==> src/rtl/pipeline_pkg.sv <==
// Shared pipeline definitions: writeback control bit positions, load-kind encodings
// and default datapath widths used by the MEM/WB stage.
package pipeline_pkg;

  localparam int DATA_W_DEF = 32;
  localparam int REG_AW_DEF = 5;

  localparam int REGWRITE = 0;
  localparam int MEMTOREG = 1;

  typedef enum logic [2:0] {
    LD_W  = 3'b000,
    LD_B  = 3'b001,
    LD_BU = 3'b010,
    LD_H  = 3'b011,
    LD_HU = 3'b100
  } ld_type_e;

endpackage

==> src/rtl/load_extend.sv <==
// Little-endian byte/halfword select with sign or zero extension; purely combinational.
// Undefined load kinds fall through to the full word, same as LW.
module load_extend
  import pipeline_pkg::*;
#(
  parameter int DATA_W = DATA_W_DEF
) (
  input  logic [DATA_W-1:0] rdata,
  input  logic [1:0]        offset,
  input  logic [2:0]        ld_type,
  output logic [DATA_W-1:0] data
);

  logic [7:0]  byte_sel;
  logic [15:0] half_sel;

  assign byte_sel = rdata[{offset, 3'b000} +: 8];
  assign half_sel = rdata[{offset[1], 4'b0000} +: 16];

  always_comb begin
    data = rdata;
    case (ld_type_e'(ld_type))
      LD_B:    data = {{(DATA_W-8){byte_sel[7]}}, byte_sel};
      LD_BU:   data = {{(DATA_W-8){1'b0}}, byte_sel};
      LD_H:    data = {{(DATA_W-16){half_sel[15]}}, half_sel};
      LD_HU:   data = {{(DATA_W-16){1'b0}}, half_sel};
      default: data = rdata;
    endcase
  end

endmodule

==> src/rtl/mem_wb_stage.sv <==
// MEM/WB pipeline register with writeback mux and retire counter; one cycle MEM->WB.
// stall holds the register, flush loads a bubble and wins over stall.
module mem_wb_stage
  import pipeline_pkg::*;
#(
  parameter int DATA_W = DATA_W_DEF,
  parameter int REG_AW = REG_AW_DEF,
  parameter int CNT_W  = 32
) (
  input  logic              clk,
  input  logic              rst_n,
  input  logic              stall,
  input  logic              flush,
  input  logic              mem_valid,
  input  logic [1:0]        mem_wb,
  input  logic [DATA_W-1:0] mem_alu_result,
  input  logic [DATA_W-1:0] mem_rdata,
  input  logic [REG_AW-1:0] mem_rd,
  input  logic [2:0]        mem_ld_type,
  output logic              wb_valid,
  output logic              wb_reg_write,
  output logic [REG_AW-1:0] wb_rd,
  output logic [DATA_W-1:0] wb_wdata,
  output logic              wb_misalign,
  output logic [CNT_W-1:0]  retired_count
);

  logic              valid_q, valid_d;
  logic [1:0]        wbc_q, wbc_d;
  logic [DATA_W-1:0] alu_q, alu_d;
  logic [DATA_W-1:0] rdata_q, rdata_d;
  logic [REG_AW-1:0] rd_q, rd_d;
  logic [2:0]        ld_q, ld_d;
  logic [CNT_W-1:0]  cnt_q, cnt_d;
  logic [DATA_W-1:0] ld_data;
  logic              is_half;

  always_comb begin
    valid_d = valid_q;
    wbc_d   = wbc_q;
    alu_d   = alu_q;
    rdata_d = rdata_q;
    rd_d    = rd_q;
    ld_d    = ld_q;
    // Only the control bits matter for a bubble; data fields are left as they were.
    if (flush) begin
      valid_d = 1'b0;
      wbc_d   = 2'b00;
    end else if (!stall) begin
      valid_d = mem_valid;
      wbc_d   = mem_wb;
      alu_d   = mem_alu_result;
      rdata_d = mem_rdata;
      rd_d    = mem_rd;
      ld_d    = mem_ld_type;
    end
  end

  // An entry retires when it leaves the register; a stalled entry has not left yet.
  assign cnt_d = cnt_q + {{(CNT_W-1){1'b0}}, (valid_q & ~stall)};

  always_ff @(posedge clk or negedge rst_n) begin
    if (!rst_n) begin
      valid_q <= 1'b0;
      wbc_q   <= 2'b00;
      alu_q   <= '0;
      rdata_q <= '0;
      rd_q    <= '0;
      ld_q    <= 3'b000;
      cnt_q   <= '0;
    end else begin
      valid_q <= valid_d;
      wbc_q   <= wbc_d;
      alu_q   <= alu_d;
      rdata_q <= rdata_d;
      rd_q    <= rd_d;
      ld_q    <= ld_d;
      cnt_q   <= cnt_d;
    end
  end

  load_extend #(.DATA_W(DATA_W)) u_load_extend (
    .rdata   (rdata_q),
    .offset  (alu_q[1:0]),
    .ld_type (ld_q),
    .data    (ld_data)
  );

  assign is_half       = (ld_q == LD_H) || (ld_q == LD_HU);
  assign wb_misalign   = valid_q & wbc_q[MEMTOREG] & is_half & alu_q[0];
  assign wb_valid      = valid_q;
  assign wb_rd         = rd_q;
  assign wb_reg_write  = valid_q & wbc_q[REGWRITE] & (rd_q != '0) & ~wb_misalign;
  assign wb_wdata      = wbc_q[MEMTOREG] ? ld_data : alu_q;
  assign retired_count = cnt_q;

endmodule

==> config.mk <==
export PLATFORM = ihp-sg13g2
export DESIGN_NAME = mem_wb_stage
export DESIGN_NICKNAME = d
export VERILOG_FILES = /design/src/rtl/pipeline_pkg.sv /design/src/rtl/load_extend.sv /design/src/rtl/mem_wb_stage.sv
export SDC_FILE = /design/constraint.sdc
export NUM_CORES = 1
export LEC_CHECK = 0
export ABC_AREA = 1
export CORE_ASPECT_RATIO = 2
export CORE_MARGIN = 20
export CORE_UTILIZATION = 25
export CTS_BUF_LIST = sg13g2_buf_4
export CTS_CLUSTER_SIZE = 5
export DETAILED_ROUTE_END_ITERATION = 10
export DONT_BUFFER_PORTS = 1
export MAX_ROUTING_LAYER = Metal4
export PLACE_DENSITY_LB_ADDON = 0.25
export SETUP_SLACK_MARGIN = 0.4
export SLEW_MARGIN = 5
export SYNTH_ARGS = -nofsm -noshare
export SYNTH_HDL_FRONTEND = slang
export SYNTH_SLANG_ARGS = --single-unit
==> constraint.sdc <==
create_clock -name clk -period 5.2 [get_ports clk]
set_input_delay 1.04 -clock clk [delete_from_list [all_inputs] [get_ports clk]]
set_output_delay 1.04 -clock clk [all_outputs]
set_load 0.01 [all_outputs]
# After elaboration in Yosys (flattened, before gate mapping)
# Cells that the tools add are included.
# totals
reg_bits	107
latch_bits	0
ramBits	0
mem_bits_ro	0
in_bits	79
output_inout_bits	72
n_memories	0
# op_classes
add_sub_neg	1
multipliers	0
n_div	0
n_lt_le_gt_ge	0
n_eq_ne	5
shifts	2
n_mux	6
n_bitwise	10
reduce_logical	3
# ops
cell	n
32-bit case mux with 4 select lines	1
32-bit by 1-bit adder with 32-bit output	1
32-bit 2-to-1 mux	1
32-bit by 6-bit indexed part select with 16-bit output	1
32-bit by 6-bit indexed part select with 8-bit output	1
1-bit bitwise AND	7
3-bit by 2-bit equality test with 1-bit output, second input constant	2
5-bit nonzero test	1
2-bit 2-to-1 mux	2
3-bit by 1-bit equality test with 1-bit output, second input constant	1
3-bit equality test, second input constant	1
1-bit NOT	3
1-bit 2-to-1 mux	2
2-bit by 1-bit != test with 1-bit output, second input constant	1
2-bit AND reduction	1
1-bit logical OR	1

# Logic depth before layout (Yosys ltp)
# Gate-level depths: netlist of run 1.
# depth
ltp_word	6
depth_mapped	14
mapped_depth_nobuf	14

# Cells and area by module
# A second synthesis of run 1 with hierarchy kept.
# hier_totals
hier_cells	474
hier_area_um2	9581.8
# by_module_without_submodules
mod	n_inst	cells_per_inst	area_per_inst_um2	seq_area_each_um2
mem_wb_stage	1	337	8259.1	5241.8
load_extend	1	137	1322.7	0.0

# Worst setup path after synthesis of run 1
# Ideal clock, no wire load.
# synth_path
kind	input port to flip-flop
start	in stall
end	reg cnt_q[31], in the netlist retired_count[31]
setup_ps	119
arrival_ps	3002
t_required_ps	5081
slack_ps	2079
cell_stages	14
path_buffers	0
path_cell_list	inv_4 -> nand3_1 -> nor3_2 -> nand4_1 -> nor3_2 -> nand4_1 -> nor3_2 -> nand4_1 -> nor3_2 -> nand4_1 -> nor2_2 -> nand3_1 -> nand2_1 -> nand2_1
# synth_between
elab_chain_len	3
# synth_lines
element	line_no	source
from (decl)	mem_wb_stage.sv:12	input logic stall,
1-bit NOT (no line)	n/a	
1-bit bitwise AND	mem_wb_stage.sv:60	assign cnt_d = cnt_q + {{(CNT_W-1){1'b0}}, (valid_q & ~stall)};
32-bit by 1-bit adder with 32-bit output	mem_wb_stage.sv:60	
via cnt_d[31]	mem_wb_stage.sv:34	logic [CNT_W-1:0] cnt_q, cnt_d;
to (signal assigned)	mem_wb_stage.sv:78	cnt_q <= cnt_d;
to (decl)	mem_wb_stage.sv:34	
# The timed path passes the listed nets, and every way through them passes these cells.
# A chain may end at the register's enable or synchronous reset.

# Worst setup path in the final report of run 1
# Ends and elaborated chain as after synthesis.

==> qor.txt, run 1 <==
Worst-Skew Late Latency: 310 ps
Clock Skews: 13.1 ps
Tap Count: 0
status: complete, but fails checks
multiplexer share of the synthesized area: 0.0921
arrival time at the worst endpoint: 3560 ps
sequential share of the synthesized area: 0.578
Max clock buf depth: 2
critical path startpoint category: primary input
Area after DPL: 9120 sq um
DR vias/cell: 6.69
pin count of the biggest net entering global routing: 108
sw power: 0.371 mW
max-cap violation count: 0
HPWL after DPL: 17800 um
setup violators final: 0
Metal4 WL: 385 um
global route overflow: 0
vias in the first global route: 3770
Comb pwr share: 0.118
clock-pin transition on the worst setup and hold timing paths: 60 ps
worst hold path class: register to register
1st-pass router iterations: 4
via count: 3526
leakage power: 1670 nW
Avg Inst Size Synth: 18.2 sq um
critical path class: primary input to register
CP Data Required Time: 5390 ps
final wirelength: 22500 um
RSZ-0062 raised after global routing: false
layout cell share with drive strength beyond 1: 0.0455
initial antenna violation count: 0
Tmin final: 3370 ps
synthesized flop and latch total: 107
Worst slew margin: 0.857
hold_ws: 312 ps
Switching Fraction: 0.207
cell area after layout: 9390 sq um
gp weighted congestion: 0.674
XOR/XNOR Fraction of Synth Area: 0.0288
Compound-Gate Fraction of Synth Area: 0.141
setup TNS: 0 ps
syn_nets: 577
CTS tree: built
Resized cells post-CTS: 0
number of nets in the layout: 603
Die H: 309 um
fill count: 2404
Port Buffers: 0
Final Max Tran Viols: 0
WL Metal3: 10700 um
CP Capture Type: register
Int Power: 1.42 mW
crit-path max FO: 5
Metal2 WL: 11400 um
synth-to-layout area growth: 3.58%
post-layout util: 0.264
Clock Power Share: 0.175
failing checks: fanout limit
P per Cell Area: 191 nW/um^2
first-pass GRT wire length: 31900 um
CTS root buf: buf_4
antenna-violating nets left: 0
FMAX: 296 MHz
Worst-Margin Slew: 360 ps
pins over their fanout limit: 1
core area: 35600 sq um
IO Count: 151
Hold Buf Count CTS: 0
htree depth: 4
Die ar.: 54000 sq um
cells after synthesis: 498
period utilization: 0.649
largest family of logic cells by synthesized area: compound AO/OA/AOI/OAI gates
sequential share of power: 0.706
Total GRT Usage: 0.0789
simple logic cell fraction of the synthesized area: 0.101
# diodes: 0
Yosys cell types: 25
Starting Density: 0.255
YS warnings: 1
final hold violation count: 0
Peak supply drop: 3.39 mV
Post-CTS Setup Bufs: 0
Site Rows: 70
initial DRC count: 143
CTS Buf Count: 17
synthesized cell area: 9060 sq um
TritonCTS Sinks: 107
wire per inst: 42.6 um
Post-route DRC: 0
floorplan die width: 175 um
R2R setup slack: 2280 ps
## stage by stage
| step | cells | worst slack [ps] | total power [mW] |
|---|---|---|---|
| final | 527 | 1830 | 1.79 |
| after global placement | 505 | 1560 | 1.50 |
| after floorplan | 498 | 2080 | 1.42 |
| after detailed placement | 505 | 1470 | 1.50 |
| after global routing | 527 | 1600 | 1.87 |
| after CTS | 527 | 1810 | 1.82 |
## power by group through the flow
stage	Combinational, mW	Clock (mW)	Sequential (mW)
finish	0.212	0.314	1.27
global route	0.239	0.358	1.27
CTS	0.217	0.333	1.27
detailed placement	0.217	0	1.28
global placement	0.213	0	1.28
floorplan	0.160	0	1.26
## layout by cell type (no fill, tap or decap)
cell / instances
nor3_2: 5
and3_1: 2
buf_1: 33
buf_4: 17
nor3_1: 4
nor2b_1: 9
a21oi_1: 37
nor2_1: 12
nand4_1: 4
xor2_1: 6
and2_1: 1
mux2_1: 46
nor4_1: 3
a221oi_1: 5
a21o_1: 1
nor2_2: 1
a22oi_1: 37
inv_1: 66
xnor2_1: 12
nand2_1: 59
dfrbpq_1: 107
nand3_1: 5
or2_1: 1
nand2b_1: 3
o21ai_1: 50
inv_4: 1
## area by class of cell
class	count	area (sq um)	area share
Multi-Input combinational cell	303	3290	0.351
Clock inverter	5	27.2	0.00290
Sequential cell	107	5240	0.558
Clock buffer	17	247	0.0263
Inverter	62	343	0.0365
Timing Repair Buffer	33	240	0.0255
## cells in the mapped netlist (all sizes together)
library cell	instances	share of area
inv	62	0.038
nand2b	3	0.0030
a21o	1	0.0014
nand4	4	0.0048
nand2	59	0.047
and3	2	0.0028
nor4	3	0.0036
a221oi	5	0.0080
nor3	9	0.013
and2	1	0.0010
xor2	6	0.0096
nor2	13	0.011
or2	1	0.0010
dfrbpq	107	0.58
o21ai	50	0.050
nor2b	9	0.0090
mux2	46	0.092
xnor2	12	0.019
a22oi	37	0.044
nand3	5	0.0050
a21oi	37	0.037
buf	26	0.021
## sequential cells by signal, summed over array words and instances, names as in the netlist
signal and count:
wb_rd 5, retired_count 32, alu_q 32, wb_valid 1, wbc_q 2, ld_q 3, rdata_q 32
## worst max-delay path: stages
cell and delay (ps):
inv_4 20, nand3_1 170, nor3_2 170, nand4_1 320, nor3_2 230, nand4_1 250
nor3_2 190, nand4_1 280, nor3_2 210, nand4_1 320, nor2_2 170, nand3_1 100
nand2_1 50, nand2_1 40
## routing by layer
layer,GRT usage,share of wire
Metal2,0.138,0.51
Metal4,0.00152,0.017
Metal3,0.0928,0.48
Metal5,-,0
## logic make-up (layout without fill, tap and decap cells)
family,count (synthesis),after routing
mux,46,46
compound gates,130,130
flops,107,107
simple gates,109,109
xor+xnor,18,18
buf+inv,88,117
## worst paths after layout
| check | start | end | cells after the start |
|---|---|---|---|
| worst max-delay path | stall | retired_count[31]$_DFF_PN0_ | 14 |
| worst min-delay path | alu_q[5]$_DFFE_PN0P_ | alu_q[5]$_DFFE_PN0P_ | 2 |
| worst max register to register | wb_valid$_DFFE_PN0P_ | retired_count[31]$_DFF_PN0_ | 13 |
| worst min register to register | alu_q[5]$_DFFE_PN0P_ | alu_q[5]$_DFFE_PN0P_ | 2 |
| max in group asynchronous | rst_n | retired_count[17]$_DFF_PN0_ | 0 |
| min in group asynchronous | rst_n | alu_q[12]$_DFFE_PN0P_ | 0 |
Note: power is estimated with default switching activity, not from simulation.
==> inputs of run 2 (changes only) <==
==> constraint.sdc (replaced) <==
create_clock -name clk -period 3.37 [get_ports clk]
set_input_delay 0.674 -clock clk [delete_from_list [all_inputs] [get_ports clk]]
set_output_delay 0.674 -clock clk [all_outputs]
set_load 0.01 [all_outputs]
==> qor.txt, run 2 (synthesis results as in run 1) <==
Max clock buf depth: 2 (unchanged)
htree depth: 4 (unchanged)
Port Buffers: 0 (unchanged)
synth-to-layout area growth: 4.16%
Die H: 309 um (unchanged)
Metal2 WL: 11400 um (about the same)
initial DRC count: 189 (+32%)
Tap Count: 0 (unchanged)
number of nets in the layout: 609 (+1.0%)
Worst-Margin Slew: 395 ps (+35.0 ps)
final hold violation count: 0 (unchanged)
Worst slew margin: 0.843 (-0.0139)
P per Cell Area: 293 nW/um^2 (+53%)
1st-pass router iterations: 4 (unchanged)
failing checks: fanout limit
pin count of the biggest net entering global routing: 108 (unchanged)
vias in the first global route: 3906 (+3.6%)
total power: 2.77 mW (+54%)
Metal4 WL: 220 um (-43%)
arrival time at the worst endpoint: 2880 ps (-680 ps)
DR vias/cell: 6.66 (-0.45%)
TritonCTS Sinks: 107 (unchanged)
initial antenna violation count: 0 (unchanged)
HPWL after DPL: 17900 um (+0.63%)
layout cell share with drive strength beyond 1: 0.0488 (+0.00324)
Site Rows: 70 (unchanged)
final wirelength: 22500 um (+0.20%)
Total GRT Usage: 0.0795 (+0.000559)
commonest non-fill, non-tap cell in the layout: dfrbpq_1
max-cap violation count: 0 (unchanged)
CP Capture Type: register
critical path startpoint category: primary input
critical path class: primary input to register
Placed Instances: 509 (+0.79%)
antenna-violating nets left: 0 (unchanged)
setup TNS: 0 ps (unchanged)
worst hold path class: register to register
crit-path max FO: 5 (unchanged)
period utilization: 0.797
global route overflow: 0 (unchanged)
clock-pin transition on the worst setup and hold timing paths: 50 ps (about the same)
CP Data Required Time: 3560 ps (-1830 ps)
pins over their fanout limit: 1 (unchanged)
Starting Density: 0.255 (unchanged)
most frequent cells in the layout: dfrbpq_1 (107), inv_1 (66), nand2_1 (59)
Post-route DRC: 0 (unchanged)
setup violators final: 0 (unchanged)
via count: 3550 (+0.68%)
Post-CTS Setup Bufs: 0 (unchanged)
floorplan die width: 175 um (unchanged)
# diodes: 0 (unchanged)
WL Metal3: 10900 um (+1.9%)
CTS root buf: buf_4
Tmin final: 2690 ps
core area: 35600 sq um (unchanged)
final non-filler cell total: 533 (+1.1%)
Die ar.: 54000 sq um (unchanged)
first-pass GRT wire length: 32100 um (+0.68%)
Hold Buf Count CTS: 0 (unchanged)
CTS tree: built
leakage power: 1660 nW (-0.49%)
Final Max Tran Viols: 0 (unchanged)
wire per inst: 42.2 um (-0.92%)
Worst-Skew Late Latency: 310 ps (about the same)
FMAX: 372 MHz
CTS Buf Count: 17 (unchanged)
status: complete, but fails checks
RSZ-0062 raised after global routing: false
gp weighted congestion: 0.676 (+0.36%)
IO Count: 151 (unchanged)
Resized cells post-CTS: 0 (unchanged)
Peak supply drop: 1.72 mV (-49%)
Clock Skews: 6.61 ps (-6.54 ps)
run 2: power breakdown:
part | switching (mW) | internal [mW]
clock network | 0.288 | 0.190
logic | 0.202 | 0.131
registers | 0.0822 | 1.87
run 2: layout make-up:
type                            count  area, sq um
Fill cell                        2420        26100
Timing Repair Buffer               39          292
Inverter                           62          343
Clock buffer                       17          247
Clock inverter                      5         27.2
Sequential cell                   107         5240
Multi-Input combinational cell    303         3290
run 2: worst max-delay path: stages:
cell,delay [ps]
inv_4,20
nand3_1,170
nor3_2,160
nand4_1,200
nor3_2,210
nand4_1,250
nor3_2,200
nand4_1,280
nor3_2,200
nand4_1,150
buf_4,120
nor2_2,90
nand3_1,80
nand2_1,40
nand2_1,40
run 2: per-stage QoR:
stage / hold WS, ps / worst slack, ps / utilization / area, sq um
floorplan: 279 / 615 / - / 9060
global placement: 293 / 214 / 0.257 / 9150
detailed placement: 294 / 172 / 0.257 / 9150
CTS: 312 / 502 / 0.265 / 9420
global route: 318 / 434 / 0.266 / 9440
finish: 309 / 685 / 0.266 / 9440
run 2: per-layer routing:
layer / global-route usage / vias up / share of wire
Metal5: - / - / 0
Metal4: 0.00127 / 0 / 0.0098
Metal3: 0.0956 / 35 / 0.49
Metal2: 0.136 / 1671 / 0.50
Metal1: - / 1844 / -
run 2: path summary, 6_finish.rpt:
| check | startpoint | slack, ps | end | cells after the start |
|---|---|---|---|---|
| max in group asynchronous | rst_n | 2820 | retired_count[9]$_DFF_PN0_ | 0 |
| max | stall | 680 | retired_count[31]$_DFF_PN0_ | 15 |
| max reg2reg | wb_valid$_DFFE_PN0P_ | 780 | retired_count[31]$_DFF_PN0_ | 14 |
| min | alu_q[25]$_DFFE_PN0P_ | 310 | alu_q[25]$_DFFE_PN0P_ | 2 |
| min in group asynchronous | rst_n | 490 | rdata_q[3]$_DFFE_PN0P_ | 0 |
| min reg2reg | alu_q[25]$_DFFE_PN0P_ | 310 | alu_q[25]$_DFFE_PN0P_ | 2 |
==> inputs of run 3 (changes only) <==
==> constraint.sdc (replaced) <==
create_clock -name clk -period 2.4 [get_ports clk]
set_input_delay 0.48 -clock clk [delete_from_list [all_inputs] [get_ports clk]]
set_output_delay 0.48 -clock clk [all_outputs]
set_load 0.01 [all_outputs]
==> qor.txt, run 3 (synthesis results as in run 1) <==
Worst-Margin Slew: 326 ps (-69.0 ps)
CTS root buf: buf_4
IO Count: 151 (unchanged)
period utilization: 0.825
Site Rows: 70 (unchanged)
CP Data Required Time: 2570 ps (-990 ps)
core area: 35600 sq um (unchanged)
failing checks: fanout limit
FMAX: 505 MHz
DR vias/cell: 6.52 (-2.1%)
Worst-Skew Late Latency: 310 ps (about the same)
Starting Density: 0.255 (unchanged)
1st-pass router iterations: 6 (+2)
clock-pin transition on the worst setup and hold timing paths: 60 ps (about the same)
worst hold path class: primary input to register
Total GRT Usage: 0.0814 (+0.00188)
first-pass GRT wire length: 32800 um (+2.2%)
initial DRC count: 159 (-16%)
Port Buffers: 0 (unchanged)
PnR worst setup slack: 421 ps (-264 ps)
CTS tree: built
max-cap violation count: 0 (unchanged)
pins over their fanout limit: 1 (unchanged)
HPWL after DPL: 18400 um (+2.7%)
Post-route DRC: 0 (unchanged)
Tmin final: 1980 ps
Clock Skews: 8.74 ps (+2.13 ps)
Final Max Tran Viols: 0 (unchanged)
Hold Buf Count CTS: 0 (unchanged)
Metal2 WL: 12500 um (+9.6%)
cell area after layout: 10000 sq um (+6.0%)
htree depth: 4 (unchanged)
final wirelength: 23300 um (+3.5%)
Tap Count: 0 (unchanged)
crit-path max FO: 4 (-1)
Die ar.: 54000 sq um (unchanged)
Worst slew margin: 0.870 (+0.0275)
pin count of the biggest net entering global routing: 108 (unchanged)
commonest non-fill, non-tap cell in the layout: dfrbpq_1
vias in the first global route: 3857 (-1.3%)
TritonCTS Sinks: 107 (unchanged)
Max clock buf depth: 2 (unchanged)
synth-to-layout area growth: 10.4%
Placed Instances: 519 (+2.0%)
Peak supply drop: 4.57 mV (+170%)
antenna-violating nets left: 0 (unchanged)
final non-filler cell total: 567 (+6.4%)
gp weighted congestion: 0.675 (about the same)
wire per inst: 41.1 um (-2.7%)
status: complete, but fails checks
WL Metal3: 10500 um (-4.3%)
number of nets in the layout: 643 (+5.6%)
P per Cell Area: 398 nW/um^2 (+36%)
setup TNS: 0 ps (unchanged)
arrival time at the worst endpoint: 2150 ps (-730 ps)
critical path startpoint category: register
Area after DPL: 9270 sq um (+1.3%)
final hold violation count: 0 (unchanged)
setup violators final: 0 (unchanged)
initial antenna violation count: 0 (unchanged)
CP Capture Type: register
leakage power: 1640 nW (-1.4%)
Metal4 WL: 380 um (+73%)
Die H: 309 um (unchanged)
most frequent cells in the layout: dfrbpq_1 (102), inv_1 (56), nand2_1 (54)
CTS Buf Count: 17 (unchanged)
critical path class: register to register
# diodes: 0 (unchanged)
floorplan die width: 175 um (unchanged)
via count: 3698 (+4.2%)
layout cell share with drive strength beyond 1: 0.155 (+0.106)
global route overflow: 0 (unchanged)
RSZ-0062 raised after global routing: true
dpl ws: -41.8 ps (-214 ps)
run 3: changes by cell type in the layout (fill, tap and decap cells not counted), sizes merged:
cell  delta
buf     +34
run 3: routing by layer:
layer	vias up	GRT usage	share of wire
Metal1	1927	-	-
Metal5	-	-	0
Metal2	1704	0.150	0.53
Metal4	0	0	0.016
Metal3	67	0.0908	0.45
run 3: stage by stage:
step | power [mW] | utilization | hold slack (ps)
floorplan | 3.08 | - | 279
global placement | 3.27 | 0.260 | 292
detailed placement | 3.28 | 0.261 | 295
CTS | 4.00 | 0.275 | 226
global route | 4.16 | 0.281 | 205
finish | 3.98 | 0.281 | 267
run 3: power breakdown:
part           total, mW  internal (mW)  switching, mW
logic              0.557          0.238          0.319
registers           2.75           2.63          0.120
clock network      0.678          0.266          0.410
total               3.98           3.14          0.848
run 3: cell type report:
cell class	count	area [sq um]
clock buffer	17	247
fill	2379	25600
inverter	62	379
timing repair buffer	73	670
clock inverter	5	27.2
sequential	107	5250
multi-input combinational	303	3430
run 3: worst max-delay path, stage by stage (launching register included):
cell	delay, ps
dfrbpq_2	230
nand3_1	120
nor3_2	100
nand4_1	160
nor3_2	130
nand4_1	180
nor3_2	150
nand4_1	160
nor3_2	130
buf_1	100
buf_2	80
nand2_2	70
inv_4	50
nand2b_1	80
a22oi_1	100
run 3: final timing paths:
kind | endpoint | start | slack, ps | cells after the start
max | retired_count[24]$_DFF_PN0_ | wb_valid$_DFFE_PN0P_ | 420 | 14
min | wbc_q[0]$_DFFE_PN0P_ | mem_wb[0] | 270 | 2
max reg2reg | retired_count[24]$_DFF_PN0_ | wb_valid$_DFFE_PN0P_ | 420 | 14
min reg2reg | alu_q[13]$_DFFE_PN0P_ | alu_q[13]$_DFFE_PN0P_ | 310 | 2
max in group asynchronous | alu_q[13]$_DFFE_PN0P_ | rst_n | 2040 | 0
min in group asynchronous | retired_count[1]$_DFF_PN0_ | rst_n | 280 | 0
run 3: timing repair:
item | CTS | global route
resized for setup | 35 | 31
setup endpoints to repair | 39 | 42
pin swaps | 12 | 27
setup buffers | 15 | 11
